File: config.mk
export PLATFORM = asap7
export DESIGN_NAME = cpu_run_monitor
export DESIGN_NICKNAME = d
export VERILOG_FILES = /design/src/rtl/cpu_run_monitor.sv
export SDC_FILE = /design/constraint.sdc
export NUM_CORES = 1
export LEC_CHECK = 0
export BUFFER_PORTS_ARGS = -buffer_cell BUFx4_ASAP7_75t_R
export CAP_MARGIN = 20
export CORE_ASPECT_RATIO = 1.4
export CORE_MARGIN = 2.5
export CORE_UTILIZATION = 35
export CORNER = TC
export CTS_BUF_LIST = BUFx8_ASAP7_75t_R
export DETAILED_ROUTE_END_ITERATION = 10
export GPL_TIMING_DRIVEN = 0
export PLACE_DENSITY = 0.6
export SYNTH_ARGS = -nofsm -noshare
export SYNTH_HDL_FRONTEND = slang
export SYNTH_SLANG_ARGS = --single-unit
File: constraint.sdc
# times in ps, capacitances in fF
create_clock -name clk -period 370 [get_ports clk]
set_input_delay 74 -clock clk [delete_from_list [all_inputs] [get_ports clk]]
set_output_delay 74 -clock clk [all_outputs]
set_load 0.5 [all_outputs]
File: src/rtl/cpu_run_monitor.sv
// Run control beside top_CPU: cycle budget, halt detection and a circular {PC, ALU_result} trace.
// Counters/state update one edge after the cause; the drain head is combinational and advances on rd_valid && rd_ready.
module cpu_run_monitor #(
    parameter int                AW         = 32,
    parameter int                DW         = 32,
    parameter int                DEPTH      = 16,
    parameter int                CW         = 16,
    parameter int                MAX_CYCLES = 110,
    parameter logic [AW-1:0]     HALT_ADDR  = 32'hFFFF_FFFC,
    localparam int               PW         = $clog2(DEPTH),
    localparam int               LW         = PW + 1
) (
    input  logic          clk,
    input  logic          Reset,
    input  logic          if_strobe,
    input  logic [AW-1:0] currentIAddr,
    input  logic [AW-1:0] nextIAddr,
    input  logic [DW-1:0] ALU_result,
    input  logic          restart,
    output logic          running,
    output logic          halted,
    output logic          timeout,
    output logic          overflow,
    output logic [CW-1:0] cycle_count,
    output logic [CW-1:0] instr_count,
    output logic [LW-1:0] trace_level,
    output logic          rd_valid,
    input  logic          rd_ready,
    output logic [AW-1:0] rd_pc,
    output logic [DW-1:0] rd_data
);

    typedef enum logic [1:0] {S_IDLE, S_RUN, S_HALTED, S_TIMEOUT} state_t;

    typedef struct packed {
        logic [AW-1:0] pc;
        logic [DW-1:0] data;
    } entry_t;

    state_t        state_q;
    logic [CW-1:0] cycle_q;
    logic [CW-1:0] instr_q;
    logic [PW-1:0] wr_ptr_q;
    logic [PW-1:0] rd_ptr_q;
    logic [LW-1:0] level_q;
    logic          overflow_q;
    entry_t        trace_mem [DEPTH];
    entry_t        head;

    logic in_run;
    logic drain_st;
    logic capture;
    logic halt_hit;
    logic budget_hit;
    logic buf_full;
    logic rd_fire;

    assign in_run     = (state_q == S_RUN);
    assign drain_st   = (state_q == S_HALTED) || (state_q == S_TIMEOUT);
    assign capture    = in_run && if_strobe;
    assign halt_hit   = capture && ((currentIAddr == HALT_ADDR) || (nextIAddr == currentIAddr));
    assign budget_hit = in_run && (cycle_q == CW'(MAX_CYCLES - 1));
    assign buf_full   = (level_q == LW'(DEPTH));
    assign rd_fire    = rd_valid && rd_ready;

    always_ff @(posedge clk or negedge Reset) begin
        if (!Reset) begin
            state_q    <= S_IDLE;
            cycle_q    <= '0;
            instr_q    <= '0;
            wr_ptr_q   <= '0;
            rd_ptr_q   <= '0;
            level_q    <= '0;
            overflow_q <= 1'b0;
        end else begin
            case (state_q)
                S_IDLE: state_q <= S_RUN;
                S_RUN: begin
                    cycle_q <= cycle_q + CW'(1);
                    if (if_strobe) begin
                        instr_q  <= instr_q + CW'(1);
                        wr_ptr_q <= wr_ptr_q + PW'(1);
                        // A full buffer drops its oldest entry to make room.
                        if (buf_full) begin
                            rd_ptr_q   <= rd_ptr_q + PW'(1);
                            overflow_q <= 1'b1;
                        end else begin
                            level_q <= level_q + LW'(1);
                        end
                    end
                    if (halt_hit) begin
                        state_q <= S_HALTED;
                    end else if (budget_hit) begin
                        state_q <= S_TIMEOUT;
                    end
                end
                S_HALTED, S_TIMEOUT: begin
                    if (restart) begin
                        state_q    <= S_RUN;
                        cycle_q    <= '0;
                        instr_q    <= '0;
                        wr_ptr_q   <= '0;
                        rd_ptr_q   <= '0;
                        level_q    <= '0;
                        overflow_q <= 1'b0;
                    end else if (rd_fire) begin
                        rd_ptr_q <= rd_ptr_q + PW'(1);
                        level_q  <= level_q - LW'(1);
                    end
                end
                default: state_q <= S_IDLE;
            endcase
        end
    end

    // Trace storage carries no reset; validity is tracked by level_q alone.
    always_ff @(posedge clk) begin
        if (capture) begin
            trace_mem[wr_ptr_q] <= '{pc: currentIAddr, data: ALU_result};
        end
    end

    assign head        = trace_mem[rd_ptr_q];
    assign running     = in_run;
    assign halted      = (state_q == S_HALTED);
    assign timeout     = (state_q == S_TIMEOUT);
    assign overflow    = overflow_q;
    assign cycle_count = cycle_q;
    assign instr_count = instr_q;
    assign trace_level = level_q;
    assign rd_valid    = drain_st && (level_q != '0);
    assign rd_pc       = rd_valid ? head.pc   : '0;
    assign rd_data     = rd_valid ? head.data : '0;

endmodule

File: asap7_excerpts/config.mk
# From asap7/config.mk (excerpt)
# The design's config.mk overrides what is set with ?=.
export DONT_USE_CELLS          = *x1p*_ASAP7* *xp*_ASAP7*
export DONT_USE_CELLS          += SDF* ICG*
export PLACE_DENSITY ?= 0.60
export MIN_ROUTING_LAYER       ?= M2
export MIN_CLK_ROUTING_LAYER   ?= M4
export MAX_ROUTING_LAYER       ?= M7
File: asap7_excerpts/tech.lef
# From asap7/lef/asap7_tech_1x_201209.lef (excerpt)
LAYER M1
  TYPE ROUTING ;
  DIRECTION VERTICAL ;
  PITCH 0.036 ;
  WIDTH 0.018 ;
END M1
LAYER M2
  TYPE ROUTING ;
  DIRECTION HORIZONTAL ;
  WIDTH 0.018 ;
  PITCH 0.045 0.036 ;
END M2
LAYER M3
  TYPE ROUTING ;
  DIRECTION VERTICAL ;
  PITCH 0.036 ;
  WIDTH 0.018 ;
END M3
LAYER M4
  TYPE ROUTING ;
  DIRECTION HORIZONTAL ;
  PITCH 0.048 ;
  WIDTH 0.024 ;
END M4
LAYER M5
  TYPE ROUTING ;
  DIRECTION VERTICAL ;
  PITCH 0.048 ;
  WIDTH 0.024 ;
END M5
LAYER M6
  TYPE ROUTING ;
  DIRECTION HORIZONTAL ;
  PITCH 0.064 ;
  WIDTH 0.032 ;
END M6
LAYER M7
  TYPE ROUTING ;
  DIRECTION VERTICAL ;
  PITCH 0.064 ;
  WIDTH 0.032 ;
  TYPE ROUTING ;
  DIRECTION VERTICAL ;
END M7
# From asap7/lef/asap7sc7p5t_28_R_1x_220121a.lef (excerpt)
SITE asap7sc7p5t
  CLASS CORE ;
  SIZE 0.054 BY 0.270 ;
END asap7sc7p5t
File: asap7_excerpts/setRC.tcl
# From asap7/setRC.tcl (excerpt)
# kohm/um and fF/um, for estimates until the routed wires are extracted.
set_layer_rc -layer M2 -resistance 4.62311E-02 -capacitance 1.84542E-01
set_layer_rc -layer M3 -resistance 3.63251E-02 -capacitance 1.53955E-01
set_layer_rc -layer M4 -resistance 2.03083E-02 -capacitance 1.89434E-01
set_layer_rc -layer M5 -resistance 1.93005E-02 -capacitance 1.71593E-01
set_layer_rc -layer M6 -resistance 1.18619E-02 -capacitance 1.76146E-01
set_layer_rc -layer M7 -resistance 1.25311E-02 -capacitance 1.47030E-01
set_wire_rc -signal -resistance 3.23151E-02 -capacitance 1.73323E-01
set_wire_rc -clock -resistance 5.13971E-02 -capacitance 1.44549E-01
File: asap7_excerpts/cells.lib
/* Excerpt of the cell library that the flow read, with its values unchanged. It holds, for a
   selection of cell families, the type with the most total area after synthesis of run 1. It also
   covers part of the worst setup path after synthesis of run 1. Some of that path's arcs have their
   delay table, in full. Further tables are examples, with their first few index points only. All
   files have the units and conditions of the first. Other cells, attributes and tables are omitted.
   */
/* asap7/lib/NLDM/asap7sc7p5t_AO_RVT_TT_nldm_211120.lib.gz */
library (asap7sc7p5t_AO_RVT_TT_nldm_211120) {
  delay_model : table_lookup;
  capacitive_load_unit (1,ff);
  leakage_power_unit : "1pW";
  time_unit : "1ps";
  voltage_unit : "1V";
  nom_temperature : 25;
  nom_voltage : 0.7;
  operating_conditions (PVT_0P7V_25C) {
    process : 1;
    temperature : 25;
    voltage : 0.7;
  }
  cell (AO21x1_ASAP7_75t_R) {
    area : 0.08748;
    leakage_power () {
      value : 121.333;
    }
    pin (Y) {
      direction : output;
      function : "(A1 * A2) + (B)";
      max_capacitance : 46.08;
    }
    pin (A1) {
      direction : input;
      capacitance : 0.556025;
    }
    pin (A2) {
      direction : input;
      capacitance : 0.57002;
    }
    pin (B) {
      direction : input;
      capacitance : 0.570737;
    }
  }
}
/* asap7/lib/NLDM/asap7sc7p5t_INVBUF_RVT_TT_nldm_220122.lib.gz */
library (asap7sc7p5t_INVBUF_RVT_TT_nldm_211120) {
  lu_table_template (delay_template_7x7_x1) {
    variable_1 : input_net_transition;
    variable_2 : total_output_net_capacitance;
  }
  cell (BUFx2_ASAP7_75t_R) {
    area : 0.0729;
    pin (Y) {
      direction : output;
      function : "A";
      max_capacitance : 92.16;
      timing () {
        related_pin : "A";
        timing_sense : positive_unate;
        timing_type : combinational;
        cell_rise (delay_template_7x7_x1) {
          index_1 ("5, 10, 20, 40, 80, 160, 320");
          index_2 ("1.44, 2.88, 5.76, 11.52, 23.04, 46.08, 92.16");
          values ( \
            "17.1391, 20.4947, 26.5415, 38.1179, 60.9729, 106.576, 197.685", \
            "18.9382, 22.2233, 28.3809, 39.8884, 62.7182, 108.327, 199.436", \
            "22.2077, 25.515, 31.5351, 43.0399, 65.9169, 111.526, 202.637", \
            "27.6291, 31.04, 37.1229, 48.6769, 71.4952, 117.088, 208.215", \
            "34.9755, 38.488, 44.615, 56.2311, 79.1033, 124.755, 215.846", \
            "44.65, 48.4698, 54.6971, 66.3408, 89.2373, 135.164, 226.117", \
            "56.8816, 61.3067, 67.9985, 79.7046, 102.412, 148.057, 239.265" \
          );
        }
      }
    }
    pin (A) {
      direction : input;
      capacitance : 0.534279;
    }
  }
}
/* asap7/lib/NLDM/asap7sc7p5t_OA_RVT_TT_nldm_211120.lib.gz */
library (asap7sc7p5t_OA_RVT_TT_nldm_211120) {
  lu_table_template (delay_template_7x7_x1) {
    variable_1 : input_net_transition;
    variable_2 : total_output_net_capacitance;
  }
  cell (OA211x2_ASAP7_75t_R) {
    area : 0.11664;
    leakage_power () {
      value : 158.446;
    }
    pin (Y) {
      direction : output;
      function : "(A1 * B * C) + (A2 * B * C)";
      max_capacitance : 92.16;
    }
    pin (A1) {
      direction : input;
      capacitance : 0.488092;
    }
    pin (A2) {
      direction : input;
      capacitance : 0.516908;
    }
    pin (B) {
      direction : input;
      capacitance : 0.393812;
    }
    pin (C) {
      direction : input;
      capacitance : 0.404454;
    }
  }
  cell (OA21x2_ASAP7_75t_R) {
    area : 0.10206;
    pin (Y) {
      direction : output;
      function : "(A1 * B) + (A2 * B)";
      max_capacitance : 92.16;
      timing () {
        related_pin : "A2";
        timing_sense : positive_unate;
        timing_type : combinational;
        cell_fall (delay_template_7x7_x1) {
          index_1 ("5, 10, 20, 40, 80, 160, 320");
          index_2 ("1.44, 2.88, 5.76, 11.52, 23.04, 46.08, 92.16");
          values ( \
            "23.7496, 27.2029, 32.9431, 43.0255, 62.0723, 99.6304, 174.522", \
            "25.1128, 28.5773, 34.3032, 44.415, 63.4473, 101.005, 175.893", \
            "28.2634, 31.7266, 37.4671, 47.5623, 66.6215, 104.268, 179.098", \
            "34.282, 37.7652, 43.53, 53.5663, 72.6427, 110.264, 185.039", \
            "42.9291, 46.6267, 52.5942, 62.9456, 82.053, 119.585, 194.456", \
            "55.0393, 59.0121, 65.3016, 75.7632, 95.0174, 132.842, 207.39", \
            "71.4792, 75.9554, 82.7653, 93.5677, 112.82, 150.28, 225.441" \
          );
        }
      }
    }
    pin (A1) {
      direction : input;
      capacitance : 0.554684;
    }
    pin (A2) {
      direction : input;
      capacitance : 0.584891;
    }
    pin (B) {
      direction : input;
      capacitance : 0.572654;
    }
  }
}
/* asap7/lib/NLDM/asap7sc7p5t_SEQ_RVT_TT_nldm_220123.lib */
library (asap7sc7p5t_SEQ_RVT_TT_nldm_220123) {
  power_lut_template (passive_power_template_7x1) {
    variable_1 : input_transition_time;
  }
  cell (DFFHQNx1_ASAP7_75t_R) {
    area : 0.2916;
    leakage_power () {
      value : 229.737;
    }
    pin (QN) {
      direction : output;
      function : "IQN";
      max_capacitance : 46.08;
    }
    pin (CLK) {
      direction : input;
      capacitance : 0.474736;
      internal_power () {
        when : "(!D * !QN)";
        fall_power (passive_power_template_7x1) {
          index_1 ("5, 10, 20");
          values ( \
            "0.573837, 0.570405, 0.564506" \
          );
        }
      }
    }
    pin (D) {
      direction : input;
      capacitance : 0.558822;
    }
    ff (IQN,IQNN) {
      clocked_on : "CLK";
      next_state : "!D";
    }
  }
}
/* asap7/lib/NLDM/asap7sc7p5t_SIMPLE_RVT_TT_nldm_211120.lib.gz */
library (asap7sc7p5t_SIMPLE_RVT_TT_nldm_211120) {
  power_lut_template (power_template_7x7_x1) {
    variable_1 : input_transition_time;
    variable_2 : total_output_net_capacitance;
  }
  cell (NAND2x1_ASAP7_75t_R) {
    area : 0.08748;
    leakage_power () {
      value : 91.2355;
    }
    pin (Y) {
      direction : output;
      function : "(!A) + (!B)";
      max_capacitance : 46.08;
      internal_power () {
        related_pin : "B";
        rise_power (power_template_7x7_x1) {
          index_1 ("5, 10, 20");
          index_2 ("0.72, 1.44, 2.88");
          values ( \
            "0.193895, 0.201608, 0.207855", \
            "0.186267, 0.19231, 0.1993", \
            "0.178721, 0.183319, 0.190284" \
          );
        }
      }
    }
    pin (A) {
      direction : input;
      capacitance : 0.990183;
    }
    pin (B) {
      direction : input;
      capacitance : 0.990331;
    }
  }
}
Yosys cells after proc, flatten, opt, wreduce, memory -nomap -nowiden
Memory sizes are Yosys's and may differ from the RTL's. Index checks and enable logic that the tools add are counted. Widths: inputs -> output; s select.

Add/sub/neg operators: 6. Equality and inequality tests: 13. Mux-type cells: 29. Reduce and logical (&&, ||, !) cells: 17.

Operator list (number): $mux 32 (2); $pmux 16 s2 (2); $add 16x1->16 const B (2); $eq 32x32->1 (1); $eq 32x32->1 const B (1); $mux 16 (2); $mux 4 (6); $mux 5 (4); $eq 16x7->1 const B (1); $pmux 4 s2 (2); $reduce_and 4->1 (3); $pmux 5 s2 (1); $add 4x1->4 const B (2); $mux 2 (3); $ne 2x2->1 const B (3); $pmux 2 s3 (1); $add 5x1->5 const B (1); $eq 5x5->1 const B (1); $logic_and 1x1->1 (5); $mux 1 (5); $reduce_bool 5->1 (1); $sub 5x1->5 const B (1); $eq 2x2->1 const B (2); $reduce_and 2->1 (2); other kinds (10) (11).

Register bits after elaboration: 48. RAM bits: 1024. Logic and storage cells: 73. Memories: 1.

Memories: trace_mem (words 16, width 64, read ports 1, clocked after Yosys merged registers in 0, write ports 1, line 47) `entry_t trace_mem [DEPTH];`.

Logic depth before layout (Yosys ltp)
Gate-level depths: netlist of run 1.

Word-level depth: 7. Gate-level depth with buffers: 9.

Worst setup path before layout of run 1
No wires, ideal clock.

Path type: reg2out. From: reg rd_ptr_q[0]. To: out rd_pc[31]. Data arrival time: 285.1 ps. Data required time: 296.0 ps. Slack: 10.9 ps. Cell stages (with the launch flop): 10. Buffers on the path: 4. Cell sequence: DFFASRHQNx1 BUFx2 BUFx3 BUFx2 BUFx2 NAND2x1 OA211x2 OR3x1 AND3x1 OA21x2.

Longest elaborated chain between the ends: 2.

Ends and longest elaborated chain: from (decl) (line 44) `logic [PW-1:0] rd_ptr_q;`; from (signal assigned) (line 85) `rd_ptr_q <= rd_ptr_q + PW'(1);`; from (signal assigned) (line 107) `rd_ptr_q <= rd_ptr_q + PW'(1);`; $mem_v2 16x64; $mux 32 (line 132) `assign rd_pc = rd_valid ? head.pc : '0;`; to (decl) (line 29) `output logic [AW-1:0] rd_pc,`.

No other way between the ends.

Worst setup path after layout of run 1
From: reg rd_ptr_q[1]. To: out rd_pc[25].

Same word-level chain as after synthesis.

Use of the excerpt's cells after synthesis of run 1
Cells by type: DFFHQNx1 (number 1024, area 298.598 µm²); NAND2x1 (number 911, area 79.694 µm²); OA211x2 (number 519, area 60.536 µm²); AO21x1 (number 667, area 58.349 µm²); OA21x2 (number 458, area 46.743 µm²); BUFx2 (number 473, area 34.482 µm²); types not in the excerpt (25) (number 1931, area 165.556 µm²); total (number 5983, area 743.959 µm²).

Worst setup path after synthesis of run 1, arc by arc
No wires, ideal clock.

Path type: reg2out. Launch clock arrival: 0.0 ps.

Arc by arc: DFFASRHQNx1 (pins CLK -> QN, edge in and out rise -> rise, input slew 0.0 ps, fanout 1, load capacitance 0.53 fF, arc delay 48.2 ps); BUFx2 (pins A -> Y, edge in and out rise -> rise, input slew 17.2 ps, fanout 4, load capacitance 2.23 fF, arc delay 23.1 ps); BUFx3 (pins A -> Y, edge in and out rise -> rise, input slew 14.1 ps, fanout 10, load capacitance 5.34 fF, arc delay 24.4 ps); BUFx2 (pins A -> Y, edge in and out rise -> rise, input slew 19.9 ps, fanout 10, load capacitance 5.34 fF, arc delay 30.6 ps); BUFx2 (pins A -> Y, edge in and out rise -> rise, input slew 27.2 ps, fanout 10, load capacitance 9.89 fF, arc delay 41.8 ps); NAND2x1 (pins B -> Y, edge in and out rise -> fall, input slew 46.9 ps, fanout 1, load capacitance 0.40 fF, arc delay 11.5 ps); OA211x2 (pins C -> Y, edge in and out fall -> fall, input slew 13.6 ps, fanout 1, load capacitance 0.55 fF, arc delay 37.4 ps); OR3x1 (pins C -> Y, edge in and out fall -> fall, input slew 12.5 ps, fanout 1, load capacitance 0.54 fF, arc delay 28.7 ps); AND3x1 (pins C -> Y, edge in and out fall -> fall, input slew 10.9 ps, fanout 1, load capacitance 0.58 fF, arc delay 16.9 ps); OA21x2 (pins A2 -> Y, edge in and out fall -> fall, input slew 8.4 ps, fanout 1, load capacitance 0.50 fF, arc delay 22.4 ps).

Data arrival time: 285.1 ps. Data required time: 296.0 ps. Slack: 10.9 ps.

==> qor.txt, run 1 <==
OUTCOME
----------------------------------------------------------------------------------------------------
Status ................................................................................ complete, but fails checks
Failing checks ........................................................................ negative setup slack

FLOORPLAN
----------------------------------------------------------------------------------------------------
Die Span Y ............................................................................ 59.55 microns
Core Box Area .........................................................................   2110 sq um
Die Width ............................................................................. 43.97 microns
Number of placed I/O pins .............................................................          207
Die footprint .........................................................................   2618 sq um
Row count .............................................................................          201
Initial Utilization ...................................................................       35.26%

WORST SETUP PATH
----------------------------------------------------------------------------------------------------
Endpoint kind of the worst setup timing path .......................................... primary output
Master of the slowest instance on the critical path ................................... DFFASRHQNx1_ASAP7_75t_R
Maximum net fanout on the critical path ...............................................           10
Number of buffers and inverters on the critical path ..................................            5
Crit path launch type .................................................................         flop
Crit path top cell by count ........................................................... BUFx6f_ASAP7_75t_R
Worst Path Arrival ....................................................................       440 ps
Chain of cells forming the critical path .............................................. BUFx6f -> INVx8 -> BUFx12f -> BUFx6f -> OA211x2 -> OR3x1 -> AND3x1 -> OA21x2 -> BUFx4
Path type of the worst setup path .....................................................   reg -> out
CP delay by family, top ............................................................... buffers and inverters
Critical path required time ...........................................................       296 ps
Critical path's largest stage delay ...................................................        59 ps

SYNTH
----------------------------------------------------------------------------------------------------
Count of unique library cells instantiated by Yosys ...................................           31
Count of warnings emitted by yosys ....................................................            1
Number of instances in the synthesized netlist ........................................         5983
List of most frequent post-synthesis cells ............................................ DFFHQNx1_ASAP7_75t_R, NAND2x1_ASAP7_75t_R, AO21x1_ASAP7_75t_R
Register area share after synthesis ...................................................       42.58%
Post-synthesis instance area ..........................................................  744.0 sq um
Syn Area/Cell ......................................................................... 0.1243 sq um
Top cells by area, synth .............................................................. DFFHQNx1_ASAP7_75t_R, NAND2x1_ASAP7_75t_R, OA211x2_ASAP7_75t_R
Leading area contributor after synthesis .............................................. DFFHQNx1_ASAP7_75t_R
Share of flip-flops with an asynchronous set or reset .................................       4.478%
Area fraction of the dominant cell type after synthesis ...............................       40.14%
Flip-flop and latch count after synthesis .............................................         1072
Flip-flop cell with the highest count after synthesis ................................. DFFHQNx1_ASAP7_75t_R
Most common cell in the netlist ....................................................... DFFHQNx1_ASAP7_75t_R

STA
----------------------------------------------------------------------------------------------------
RSZ-0062 raised after global routing ..................................................          yes
Final total negative setup slack ......................................................     -8634 ps
Slew at the pin with the worst max-slew slack .........................................     234.4 ps
Maximum clock skew at final layout ....................................................     11.08 ps
Max Transition Viols Final ............................................................            0
Post-route setup slack ................................................................    -143.9 ps
Highest achievable clock rate .........................................................     1946 MHz
Final worst path period need ..........................................................     513.9 ps
Final setup violating endpoints .......................................................           66
Post-route clock period utilization ...................................................       138.9%
Final hold violations .................................................................            0
Worst slew slack as a fraction of its limit ...........................................       26.76%

CTS
----------------------------------------------------------------------------------------------------
CTS Buf Count .........................................................................          120
Clock tree from TritonCTS .............................................................        built
Count of H-tree levels built during CTS ...............................................            3
CTS Root Buffer Type .................................................................. BUFx8_ASAP7_75t_R
CTS Buffer Depth ......................................................................            3
Latest clock arrival within the worst-skew pair .......................................       108 ps
Clock-pin slew reported for the worst setup and hold paths after clock tree synthesis .        17 ps
Number of sinks driven by the clock tree ..............................................         1072

POWER AND IR DROP
----------------------------------------------------------------------------------------------------
Areal power density over the cells .................................................... 22080 nW/um^2
Clock power frac ......................................................................        14.8%
Switching power .......................................................................     6.106 mW
Internal power consumption ............................................................     12.25 mW
Leakage power summed over all cells ...................................................     720.4 nW
Fraction of power consumed by sequential logic ........................................        41.0%
Part of the total power dissipated in combinational logic .............................        44.3%
Switching fraction of total power .....................................................       33.26%
Worst vdd ir ..........................................................................     6.398 mV

FINISH
----------------------------------------------------------------------------------------------------
Synthesis-to-layout area growth .......................................................       11.77%
Non-Filler Cell Area, Final ...........................................................  831.5 sq um
Fillcell total ........................................................................        10380
Layout Nets ...........................................................................         6497
Ratio of cells with drive above 1 in the final layout .................................       31.32%
Antenna diode instance count ..........................................................            0
Multi-input combinational cell area ...................................................  358.2 sq um
Post-route core utilization ...........................................................       39.41%
Combined flip-flop and latch cell area ................................................  316.8 sq um

PLACEMENT
----------------------------------------------------------------------------------------------------
Placed standard-cell area .............................................................  778.4 sq um
Final HPWL DP ......................................................................... 17610 microns
Quantity of I/O buffers inserted on ports .............................................          174
GP Congestion .........................................................................       0.5970
Worst slack at placement ..............................................................    -146.2 ps

DRT
----------------------------------------------------------------------------------------------------
Total Routed Length ................................................................... 24030 microns
M3 routed wirelength .................................................................. 12740 microns
Vias per std cell .....................................................................        7.968
Top layer used by detailed routing ....................................................           M6
Wire length the detailed router placed on M2 .......................................... 8463 microns
Avg WL per Cell ....................................................................... 3.439 microns
Number of violations reported at the end of detailed-routing iteration 0 ..............         1170
Antenna violation net count after detailed routing ....................................            0
DRC errors left .......................................................................            0
Drt first pass iters ..................................................................            4
Via Count .............................................................................        55680
Routed length on M4 ................................................................... 2145 microns

GLOBAL ROUTING
----------------------------------------------------------------------------------------------------
Gr usage total ........................................................................       10.46%
Pin count of the biggest net entering global routing ..................................           48
Number of global-route vias before repair .............................................        49100
Global-route wire length before repair ................................................ 32860 microns
Overflow left after global routing ....................................................            0

HOLD PATH
----------------------------------------------------------------------------------------------------
Min-delay worst type ..................................................................    in -> reg

RUN
----------------------------------------------------------------------------------------------------
Number of maximum-capacitance constraint violations ...................................            0

-- path summary, 6_finish.rpt --
check	from	endpoint	slack, ps	depth (start not counted)
worst max-delay path	rd_ptr_q[1]	rd_pc[25]	-144	9
worst min-delay path	currentIAddr[12]	trace_mem[13][44]	13	2
worst max register to register	state_q[1]	trace_mem[5][31]	-0.2	8
worst min register to register	instr_count[14]	instr_count[14]	64	1
max in group asynchronous	Reset	instr_count[7]	235	5
min in group asynchronous	Reset	rd_ptr_q[3]	32	5
-- final cells by class --
type / instances / share of cell area, %
clock inverter: 57 / 0.3998
sequential: 1072 / 38.10
multi-input combinational: 3782 / 43.07
timing repair buffer: 244 / 3.256
tie: 48 / 0.2525
inverter: 570 / 3.023
buffer: 558 / 6.896
clock buffer: 154 / 3.240
tap: 503 / 1.764
-- state kept, by name (all words and copies together), names as in the netlist --
| register | count |
|---|---|
| trace_mem | 1024 |
| state_q | 2 |
| trace_level | 5 |
| cycle_count | 16 |
| wr_ptr_q | 4 |
| overflow | 1 |
| instr_count | 16 |
| rd_ptr_q | 4 |
-- worst register-to-register path: stages (launching register included) --
cell,delay (ps)
DFFASRHQNx1_ASAP7_75t_R,59
BUFx6f_ASAP7_75t_R,27
INVx3_ASAP7_75t_R,15
OR3x2_ASAP7_75t_R,42
OR5x1_ASAP7_75t_R,64
BUFx2_ASAP7_75t_R,48
BUFx3_ASAP7_75t_R,56
NAND2x1_ASAP7_75t_R,19
OA21x2_ASAP7_75t_R,23
-- metal layers --
layer  up-vias  GRT usage (%)
M1       20470              -
M2       31580          21.24
M3        3227          24.00
M4         405          2.916
M5           4          2.053
M6           0              0
M7           -              0
-- power by group through the flow --
stage	clock network, mW	logic, mW	registers (mW)
floorplan	0	6.34	7.52
global placement	0	7.44	7.62
global route	2.82	8.43	7.61
finish	2.71	8.13	7.52
detailed placement	0	7.48	7.63
CTS	2.71	7.84	7.52
-- cells by family (layout without fill, tap and decap cells) --
| logic type | after synthesis | count (layout) | share of synthesized area, % |
|---|---|---|---|
| simple gates | 2065 | 2065 | 24.43 |
| compound gates | 1681 | 1681 | 22.89 |
| buf+inv | 1128 | 1583 | 9.319 |
| flops | 1072 | 1072 | 42.58 |
| xor+xnor | 36 | 36 | 0.7761 |
| other cells | 1 | 48 | 0.005879 |
-- layout by cell type, fill, tap and decap left out, types with 4 or more instances in the layout --
cell                        n
BUFx4f_ASAP7_75t_R         62
INVx1_ASAP7_75t_R         596
OR2x2_ASAP7_75t_R           5
TIEHIx1_ASAP7_75t_R        48
BUFx8_ASAP7_75t_R         154
OA211x2_ASAP7_75t_R       519
XNOR2x2_ASAP7_75t_R        36
AND5x1_ASAP7_75t_R         10
AND3x1_ASAP7_75t_R        151
BUFx2_ASAP7_75t_R         319
AO221x1_ASAP7_75t_R         4
AOI21x1_ASAP7_75t_R         6
AND4x1_ASAP7_75t_R         22
DFFHQNx1_ASAP7_75t_R     1024
BUFx6f_ASAP7_75t_R        108
INVx3_ASAP7_75t_R           6
OR3x1_ASAP7_75t_R         272
AND2x2_ASAP7_75t_R         16
AO21x1_ASAP7_75t_R        667
NOR2x1_ASAP7_75t_R        652
OA21x2_ASAP7_75t_R        458
BUFx12f_ASAP7_75t_R        49
DFFASRHQNx1_ASAP7_75t_R    48
OAI21x1_ASAP7_75t_R        17
AO32x1_ASAP7_75t_R          7
INVx2_ASAP7_75t_R          20
OR5x1_ASAP7_75t_R          13
OR4x1_ASAP7_75t_R           6
NAND2x1_ASAP7_75t_R       910
BUFx3_ASAP7_75t_R         132
AND3x2_ASAP7_75t_R          4
BUFx4_ASAP7_75t_R         129
-- stage by stage --
step / power [mW] / hold WS, ps / std cells
floorplan: 13.86 / 52.84 / 6030
global placement: 15.07 / 63.10 / 6707
detailed placement: 15.11 / 64.06 / 6707
CTS: 18.08 / 0.01048 / 6973
global route: 18.87 / 1.166 / 6988
finish: 18.36 / 13.49 / 6988
-- what timing repair did --
item,in CTS,in global routing
gates resized for setup,374,231
cloned,5,11
hold buffers,47,0
setup endpoints to repair,605,633
endpoints found under the hold margin,292,0
setup buffers,3,4
pin swaps,8,92
Note: power is estimated with default switching activity, not from simulation.
==> run 2, diff against run 1 <==
- ABC_CLOCK_PERIOD_IN_PS: not set -> 370
- BUFFER_PORTS_ARGS: -buffer_cell BUFx4_ASAP7_75t_R -> -buffer_cell BUFx2_ASAP7_75t_R
==> qor.txt, run 2 (synthesized netlist as in run 1, its figures left out) <==
OUTCOME
----------------------------------------------------------------------------------------------------
Status ................................................................................ complete, but fails checks   unchanged
Failing checks ........................................................................ negative setup slack   unchanged

PLACEMENT
----------------------------------------------------------------------------------------------------
Final HPWL DP ......................................................................... 17590 microns   was 17610 microns
GP Congestion .........................................................................       0.5938   was 0.5970
Quantity of I/O buffers inserted on ports .............................................          174   unchanged
Worst slack at placement ..............................................................    -131.1 ps   was -146.2 ps
Instance count after placement with tap cells included ................................         6707   unchanged

STA
----------------------------------------------------------------------------------------------------
Highest achievable clock rate .........................................................     1981 MHz   was 1946 MHz
Final setup violating endpoints .......................................................           73   was 66
Max Transition Viols Final ............................................................            0   unchanged
Slew at the pin with the worst max-slew slack .........................................     228.6 ps   was 234.4 ps
Post-route clock period utilization ...................................................       136.4%   was 138.9%
Final hold violations .................................................................            0   unchanged
Post-route setup slack ................................................................    -134.7 ps   was -143.9 ps
Final worst path period need ..........................................................     504.7 ps   was 513.9 ps
RSZ-0062 raised after global routing ..................................................          yes   unchanged
Worst slew slack as a fraction of its limit ...........................................       28.57%   was 26.76%
Maximum clock skew at final layout ....................................................     11.82 ps   was 11.08 ps
Final total negative setup slack ......................................................     -8255 ps   was -8634 ps

FINISH
----------------------------------------------------------------------------------------------------
Non-filler cells in the finished layout ...............................................         6987   was 6988
Ratio of cells with drive above 1 in the final layout .................................       31.22%   was 31.32%
Flip-flop count of the largest register after layout ..................................         1024   unchanged
Register with the most flip-flops .....................................................    trace_mem   unchanged
Most common cell after layout, fill and taps aside .................................... DFFHQNx1_ASAP7_75t_R   unchanged
Synthesis-to-layout area growth .......................................................       10.47%   was 11.77%
Top library cells by usage in the layout, fill and taps aside ......................... DFFHQNx1_ASAP7_75t_R, NAND2x1_ASAP7_75t_R, AO21x1_ASAP7_75t_R, NOR2x1_ASAP7_75t_R, INVx1_ASAP7_75t_R   unchanged
Antenna diode instance count ..........................................................            0   unchanged
Post-route core utilization ...........................................................       38.95%   was 39.41%
Layout Nets ...........................................................................         6484   was 6497
Fillcell total ........................................................................        10380   about the same

FLOORPLAN
----------------------------------------------------------------------------------------------------
Die footprint .........................................................................   2618 sq um   unchanged
Core Box Area .........................................................................   2110 sq um   unchanged
Initial Utilization ...................................................................       35.26%   unchanged
Die Span Y ............................................................................ 59.55 microns   unchanged
Die Width ............................................................................. 43.97 microns   unchanged
Row count .............................................................................          201   unchanged
Number of placed I/O pins .............................................................          207   unchanged

WORST SETUP PATH
----------------------------------------------------------------------------------------------------
Crit path launch type .................................................................         flop   unchanged
Maximum net fanout on the critical path ...............................................           10   unchanged
Chain of cells forming the critical path .............................................. BUFx6f -> INVx8 -> BUFx12f -> BUFx3 -> OA211x2 -> OR3x1 -> AND3x1 -> OA21x2 -> BUFx2   was BUFx6f -> INVx8 -> BUFx12f -> BUFx6f -> OA211x2 -> OR3x1 -> AND3x1 -> OA21x2 -> BUFx4
CP delay by family, top ............................................................... buffers and inverters   unchanged
Path type of the worst setup path .....................................................   reg -> out   unchanged
Critical path required time ...........................................................       296 ps   about the same
Endpoint kind of the worst setup timing path .......................................... primary output   unchanged
Number of buffers and inverters on the critical path ..................................            5   unchanged
Worst Path Arrival ....................................................................       431 ps   was 440 ps
Master of the slowest instance on the critical path ................................... DFFASRHQNx1_ASAP7_75t_R   unchanged
Critical path's largest stage delay ...................................................        58 ps   was 59 ps

DRT
----------------------------------------------------------------------------------------------------
Routed length on M4 ................................................................... 2166 microns   was 2145 microns
Top layer used by detailed routing ....................................................           M7   was M6
Number of violations reported at the end of detailed-routing iteration 0 ..............         1183   was 1170
Vias per std cell .....................................................................        7.950   was 7.968
Avg WL per Cell ....................................................................... 3.405 microns   was 3.439 microns
M3 routed wirelength .................................................................. 12570 microns   was 12740 microns
Total Routed Length ................................................................... 23790 microns   was 24030 microns
Via Count .............................................................................        55550   was 55680
Drt first pass iters ..................................................................            4   unchanged
Wire length the detailed router placed on M2 .......................................... 8350 microns   was 8463 microns
Antenna violation net count after detailed routing ....................................            0   unchanged
DRC errors left .......................................................................            0   unchanged

GLOBAL ROUTING
----------------------------------------------------------------------------------------------------
Number of global-route vias before repair .............................................        49110   was 49100
Gr usage total ........................................................................       10.45%   was 10.46%
Global-route wire length before repair ................................................ 32850 microns   was 32860 microns
Pin count of the biggest net entering global routing ..................................           49   was 48
Overflow left after global routing ....................................................            0   unchanged

POWER AND IR DROP
----------------------------------------------------------------------------------------------------
Part of the total power dissipated in combinational logic .............................        43.5%   was 44.3%
Switching power .......................................................................     6.081 mW   was 6.106 mW
Leakage power summed over all cells ...................................................     694.5 nW   was 720.4 nW
Total power after layout ..............................................................     18.30 mW   was 18.36 mW
Worst vdd ir ..........................................................................     6.287 mV   was 6.398 mV
Fraction of power consumed by sequential logic ........................................        41.1%   was 41.0%
Switching fraction of total power .....................................................       33.23%   was 33.26%
Clock power frac ......................................................................        15.4%   was 14.8%
Internal power consumption ............................................................     12.22 mW   was 12.25 mW
Areal power density over the cells .................................................... 22270 nW/um^2   was 22080 nW/um^2

RUN
----------------------------------------------------------------------------------------------------
Number of maximum-capacitance constraint violations ...................................            0   unchanged

CTS
----------------------------------------------------------------------------------------------------
Clock tree from TritonCTS .............................................................        built   unchanged
CTS Root Buffer Type .................................................................. BUFx8_ASAP7_75t_R   unchanged
Clock-pin slew reported for the worst setup and hold paths after clock tree synthesis .        16 ps   was 17 ps
CTS Buf Count .........................................................................          121   was 120
CTS Buffer Depth ......................................................................            3   unchanged
Latest clock arrival within the worst-skew pair .......................................       109 ps   was 108 ps
Count of H-tree levels built during CTS ...............................................            3   unchanged
Number of sinks driven by the clock tree ..............................................         1072   unchanged

HOLD PATH
----------------------------------------------------------------------------------------------------
Min-delay worst type ..................................................................  in -> async   was in -> reg

-- run 2: repair_timing --
item	in CTS	in global routing
gates cloned	8	0
endpoints found under the hold margin	237	0
hold buffers	41	0
endpoints found under the setup margin	630	308
pin swaps	5	19
resized for setup	408	41
setup buffers	7	1
-- run 2: per-layer routing --
metal / global-route usage, % / up-vias
M7: 0.05662 / -
M6: 0 / 6
M5: 2.100 / 8
M4: 2.949 / 423
M3: 23.87 / 3112
M2: 21.22 / 31540
M1: - / 20450
-- run 2: final timing paths --
check / startpoint / to / slack (ps) / cells past startpoint
max in group asynchronous: Reset / rd_ptr_q[2] / 306 / 1
min in group clk: currentIAddr[28] / trace_mem[0][60] / 12 / 2
setup reg to reg: state_q[1] / trace_mem[3][61] / -4 / 9
setup / recovery: rd_ptr_q[1] / rd_pc[21] / -135 / 9
hold reg to reg: instr_count[14] / instr_count[14] / 63 / 1
hold / removal: Reset / instr_count[15] / 11 / 1
-- run 2: power groups by stage --
stage / clock (mW) / sequential, mW / combinational [mW]
2_1_floorplan: 0 / 7.52 / 6.34
3_3_place_gp: 0 / 7.62 / 7.42
3_5_place_dp: 0 / 7.63 / 7.45
4_1_cts: 2.82 / 7.52 / 7.89
5_1_grt: 2.94 / 7.61 / 8.26
6_report: 2.82 / 7.52 / 7.96
-- run 2: layout make-up --
type | instances | area (sq um) | share of cell area (%)
multi-input combinational | 3782 | 358.3 | 43.60
sequential | 1072 | 316.8 | 38.55
buffer | 557 | 55.00 | 6.692
clock buffer | 165 | 28.87 | 3.513
inverter | 570 | 25.12 | 3.057
timing repair buffer | 231 | 17.77 | 2.163
tap | 503 | 14.67 | 1.785
clock inverter | 59 | 3.164 | 0.3850
tie | 48 | 2.100 | 0.2555
-- run 2: stage by stage --
step,hold slack [ps],instance area (sq um)
detailed placement,62.75,773.4
finish,10.67,821.8
global placement,62.92,773.4
global route,5.064,821.8
CTS,0.06020,820.6
floorplan,52.84,746.0
==> run 3, diff against run 2 <==
- ABC_AREA: not set -> 1
- CORE_UTILIZATION: 35 -> 45
- PLACE_DENSITY: 0.6 -> 0.71
==> qor.txt, run 3 <==
WORST SETUP PATH
----------------------------------------------------------------------------------------------------
Maximum net fanout on the critical path ...............................................           10   unchanged
Chain of cells forming the critical path .............................................. BUFx6f -> NOR2x2 -> INVx5 -> BUFx12f -> BUFx12f -> NOR2x1 -> OR3x1 -> OAI21x1 -> AO21x1 -> AOI21x1 -> BUFx3   was BUFx6f -> INVx8 -> BUFx12f -> BUFx3 -> OA211x2 -> OR3x1 -> AND3x1 -> OA21x2 -> BUFx2
Crit path launch type .................................................................         flop   unchanged
Startpoint of the most critical setup path ............................................  rd_ptr_q[1]   unchanged
Register-to-Register Path Depth .......................................................           17   was 9
Number of buffers and inverters on the critical path ..................................            5   unchanged
Slack of the worst reg-to-reg path ....................................................       -41 ps   was -4 ps
Master of the slowest instance on the critical path ................................... DFFASRHQNx1_ASAP7_75t_R   unchanged
Capturing point of the worst reg2reg path ............................................. trace_mem[6][28]   was trace_mem[3][61]
Path type of the worst setup path .....................................................   reg -> out   unchanged
Crit path top cell by count ........................................................... BUFx12f_ASAP7_75t_R
Origin of the critical flop-to-flop path ..............................................   state_q[1]   unchanged
Worst setup path end ..................................................................    rd_pc[27]   was rd_pc[21]
CP delay by family, top ............................................................... buffers and inverters   unchanged
Critical path depth ...................................................................           11   was 9
Worst Path Arrival ....................................................................       421 ps   was 431 ps
Critical path's largest stage delay ...................................................        71 ps   was 58 ps
Endpoint kind of the worst setup timing path .......................................... primary output   unchanged
Critical path required time ...........................................................       296 ps   about the same

OUTCOME
----------------------------------------------------------------------------------------------------
Status ................................................................................ complete, but fails checks   unchanged
Failing checks ........................................................................ negative setup slack   unchanged

GLOBAL ROUTING
----------------------------------------------------------------------------------------------------
Gr usage total ........................................................................       13.55%   was 10.45%
Overflow left after global routing ....................................................            0   unchanged
Global-route wire length before repair ................................................ 32850 microns   about the same
Pin count of the biggest net entering global routing ..................................           49   unchanged
Number of global-route vias before repair .............................................        48000   was 49110

CTS
----------------------------------------------------------------------------------------------------
Clock-pin slew reported for the worst setup and hold paths after clock tree synthesis .        16 ps   about the same
CTS Root Buffer Type .................................................................. BUFx8_ASAP7_75t_R   unchanged
CTS Buffer Depth ......................................................................            3   unchanged
Number of sinks driven by the clock tree ..............................................         1072   unchanged
Latest clock arrival within the worst-skew pair .......................................       104 ps   was 109 ps
Clock tree from TritonCTS .............................................................        built   unchanged
Count of H-tree levels built during CTS ...............................................            3   unchanged
CTS Buf Count .........................................................................          116   was 121

SYNTH
----------------------------------------------------------------------------------------------------
Area share of fa/ha/maj cells after synthesis .........................................           0%   unchanged
Top cells by area, synth .............................................................. DFFHQNx1_ASAP7_75t_R, NOR2x1_ASAP7_75t_R, AO21x1_ASAP7_75t_R   was DFFHQNx1_ASAP7_75t_R, NAND2x1_ASAP7_75t_R, OA211x2_ASAP7_75t_R
Area fraction in compound gates after synthesis .......................................       26.27%   was 22.89%
Register area share after synthesis ...................................................       43.04%   was 42.58%
Most common cell in the netlist ....................................................... NOR2x1_ASAP7_75t_R   was DFFHQNx1_ASAP7_75t_R
Number of instances in the synthesized netlist ........................................         5733   was 5983
Flip-flop and latch count after synthesis .............................................         1072   unchanged
Syn Area/Cell ......................................................................... 0.1284 sq um   was 0.1243 sq um
Count of unique library cells instantiated by Yosys ...................................           37   was 31
Largest family of logic cells by synthesized area ..................................... compound AO/OA/AOI/OAI gates   was simple AND/OR/NAND/NOR gates
Area share of and/or/nand/nor cells after synthesis ...................................       22.03%   was 24.43%
Flip-flop cell with the highest count after synthesis ................................. DFFHQNx1_ASAP7_75t_R   unchanged
Count of warnings emitted by yosys ....................................................            1   unchanged
List of most frequent post-synthesis cells ............................................ NOR2x1_ASAP7_75t_R, AO21x1_ASAP7_75t_R, DFFHQNx1_ASAP7_75t_R   was DFFHQNx1_ASAP7_75t_R, NAND2x1_ASAP7_75t_R, AO21x1_ASAP7_75t_R
Post-synthesis instance area ..........................................................  736.0 sq um   was 744.0 sq um
Share of the synthesized netlist area taken by xor and xnor gates .....................      0.8062%   was 0.7761%
Leading area contributor after synthesis .............................................. DFFHQNx1_ASAP7_75t_R   unchanged
Share of flip-flops with an asynchronous set or reset .................................       4.478%   unchanged
Area fraction of the dominant cell type after synthesis ...............................       40.57%   was 40.14%

STA
----------------------------------------------------------------------------------------------------
RSZ-0062 raised after global routing ..................................................          yes   unchanged
Final setup violating endpoints .......................................................         1060   was 73
Maximum clock skew at final layout ....................................................     7.017 ps   was 11.82 ps
Final hold violations .................................................................            0   unchanged
Final worst path period need ..........................................................     495.1 ps   was 504.7 ps
Worst slew slack as a fraction of its limit ...........................................       20.32%   was 28.57%
Final total negative setup slack ......................................................    -27714 ps   was -8255 ps
Slew at the pin with the worst max-slew slack .........................................     255.0 ps   was 228.6 ps
Max Transition Viols Final ............................................................            0   unchanged
Post-route clock period utilization ...................................................       133.8%   was 136.4%
Highest achievable clock rate .........................................................     2020 MHz   was 1981 MHz
Post-route setup slack ................................................................    -125.1 ps   was -134.7 ps

DRT
----------------------------------------------------------------------------------------------------
Antenna violation net count after detailed routing ....................................            0   unchanged
Drt first pass iters ..................................................................            5   was 4
Routed length on M4 ................................................................... 3309 microns   was 2166 microns
Number of violations reported at the end of detailed-routing iteration 0 ..............         1204   was 1183
M3 routed wirelength .................................................................. 12530 microns   was 12570 microns
Total Routed Length ................................................................... 24670 microns   was 23790 microns
Wire length the detailed router placed on M2 .......................................... 7727 microns   was 8350 microns
Top layer used by detailed routing ....................................................           M7   unchanged
DRC errors left .......................................................................            0   unchanged
Avg WL per Cell ....................................................................... 3.658 microns   was 3.405 microns
Vias per std cell .....................................................................        8.280   was 7.950
Via Count .............................................................................        55830   was 55550

FLOORPLAN
----------------------------------------------------------------------------------------------------
Number of placed I/O pins .............................................................          207   unchanged
Die footprint .........................................................................   2071 sq um   was 2618 sq um
Die Span Y ............................................................................ 52.85 microns   was 59.55 microns
Row count .............................................................................          176   was 201
Die Width ............................................................................. 39.18 microns   was 43.97 microns
Initial Utilization ...................................................................       45.38%   was 35.26%
Core Box Area .........................................................................   1622 sq um   was 2110 sq um

PLACEMENT
----------------------------------------------------------------------------------------------------
Final HPWL DP ......................................................................... 17340 microns   was 17590 microns
Quantity of I/O buffers inserted on ports .............................................          176   was 174
Worst slack at placement ..............................................................    -72.36 ps   was -131.1 ps
Instance count after placement with tap cells included ................................         6397   was 6707
Placed standard-cell area .............................................................  763.8 sq um   was 773.4 sq um
GP Congestion .........................................................................       0.6430   was 0.5938

FINISH
----------------------------------------------------------------------------------------------------
Register with the most flip-flops .....................................................    trace_mem   unchanged
Layout Nets ...........................................................................         6315   was 6484
Multi-input combinational cell area ...................................................  362.5 sq um   was 358.3 sq um
Combined flip-flop and latch cell area ................................................  316.8 sq um   unchanged
Ratio of cells with drive above 1 in the final layout .................................       23.39%   was 31.22%
Antenna diode instance count ..........................................................            0   unchanged
Top library cells by usage in the layout, fill and taps aside ......................... NOR2x1_ASAP7_75t_R, AO21x1_ASAP7_75t_R, DFFHQNx1_ASAP7_75t_R, BUFx2_ASAP7_75t_R, OA21x2_ASAP7_75t_R   was DFFHQNx1_ASAP7_75t_R, NAND2x1_ASAP7_75t_R, AO21x1_ASAP7_75t_R, NOR2x1_ASAP7_75t_R, INVx1_ASAP7_75t_R
Synthesis-to-layout area growth .......................................................       11.76%   was 10.47%
Fillcell total ........................................................................         8222   was 10380
Non-filler cells in the finished layout ...............................................         6743   was 6987
Flip-flop count of the largest register after layout ..................................         1024   unchanged
Most common cell after layout, fill and taps aside .................................... NOR2x1_ASAP7_75t_R   was DFFHQNx1_ASAP7_75t_R
Non-Filler Cell Area, Final ...........................................................  822.6 sq um   was 821.8 sq um

POWER AND IR DROP
----------------------------------------------------------------------------------------------------
Leakage power summed over all cells ...................................................     764.5 nW   was 694.5 nW
Worst vdd ir ..........................................................................     9.312 mV   was 6.287 mV
Total power after layout ..............................................................     17.78 mW   was 18.30 mW
Areal power density over the cells .................................................... 21620 nW/um^2   was 22270 nW/um^2

RUN
----------------------------------------------------------------------------------------------------
Number of maximum-capacitance constraint violations ...................................            0   unchanged

HOLD PATH
----------------------------------------------------------------------------------------------------
Min-delay worst type ..................................................................  in -> async   unchanged

run 3: cell types whose count changed in the layout (fill, tap and decap cells not counted), sizes merged, moves of 35 or more:
cell and change:
OR3 -35, AO21 +597, INV -316, OA211 -482, AND3 -126, OA21 -131
AOI21 +227, NOR2 +715, OAI21 +123, XNOR2 -36, XOR2 +37, NAND2 -749
run 3: timing repair:
action                                  4_1_cts  5_1_grt
gates cloned                                  4       19
hold endpoints to repair                    162        0
gates resized for setup                     306      184
pin swaps                                     4       17
setup buffers                                14       59
hold buffers                                 44        0
endpoints found under the setup margin       70      150
run 3: per-stage QoR:
step,util (%),hold slack [ps]
3_5_place_dp,47.10,62.11
4_1_cts,49.75,0.2889
5_1_grt,50.72,1.257
6_report,50.72,5.200
3_3_place_gp,47.10,62.74
2_1_floorplan,-,52.84
run 3: routing by layer:
metal  up-vias  global-route usage, %
M6           2                0.01776
M4         532                  5.159
M7           -                0.07716
M1       19790                      -
M5          13                  4.173
M3        4329                  29.43
M2       31170                  26.85
run 3: power breakdown:
group | leakage, nW | total, mW | switching, mW | internal, mW
Combinational | 494 | 8.61 | 4.47 | 4.14
Clock | 38.5 | 2.68 | 1.25 | 1.42
Sequential | 232 | 6.50 | 0.860 | 5.64
Total | 765 | 17.8 | 6.58 | 11.2
run 3: logic make-up (layout without fill, tap and decap cells):
| logic type | Yosys count | in the layout |
|---|---|---|
| xor+xnor | 37 | 37 |
| other cells | 1 | 48 |
| buf+inv | 776 | 1298 |
| simple gates | 1835 | 1835 |
| flops | 1072 | 1072 |
| compound gates | 2012 | 2012 |
run 3: final cells by class:
type / count / area share, %
inverters: 259 / 1.414
repair buffers: 315 / 3.495
well taps: 441 / 1.563
clock buffers: 153 / 3.254
tie cells: 48 / 0.2552
flip-flops and latches: 1072 / 38.51
repair inverters: 1 / 0.007090
clock inverters: 53 / 0.3279
multi-input cells: 3884 / 44.07
plain buffers: 517 / 7.104
run 3: worst min-delay path by stage:
| stage | from | endpoint | slack (ps) | depth (start not counted) |
|---|---|---|---|---|
| floorplan | Reset | cycle_count[0] | 53 | 0 |
| global placement | cycle_count[6] | cycle_count[6] | 63 | 1 |
| detailed placement | cycle_count[6] | cycle_count[6] | 62 | 1 |
| CTS | restart | cycle_count[15] | 0.3 | 4 |
| global route | restart | cycle_count[15] | 1 | 4 |
| finish | Reset | trace_level[2] | 5 | 1 |
run 3: worst reg2reg max path: stages, from the launching register on:
cell and delay (ps):
DFFASRHQNx1_ASAP7_75t_R 61, BUFx12_ASAP7_75t_R 32, BUFx6f_ASAP7_75t_R 18, BUFx6f_ASAP7_75t_R 15, BUFx6f_ASAP7_75t_R 18, INVx8_ASAP7_75t_R 9
NOR2x2_ASAP7_75t_R 14, AND2x4_ASAP7_75t_R 31, NAND2x2_ASAP7_75t_R 17, NOR2x2_ASAP7_75t_R 21, BUFx6f_ASAP7_75t_R 26, NAND2x2_ASAP7_75t_R 17
BUFx6f_ASAP7_75t_R 26, BUFx12f_ASAP7_75t_R 29, BUFx6f_ASAP7_75t_R 28, BUFx12f_ASAP7_75t_R 18, NAND2x1_ASAP7_75t_R 10, OA21x2_ASAP7_75t_R 17
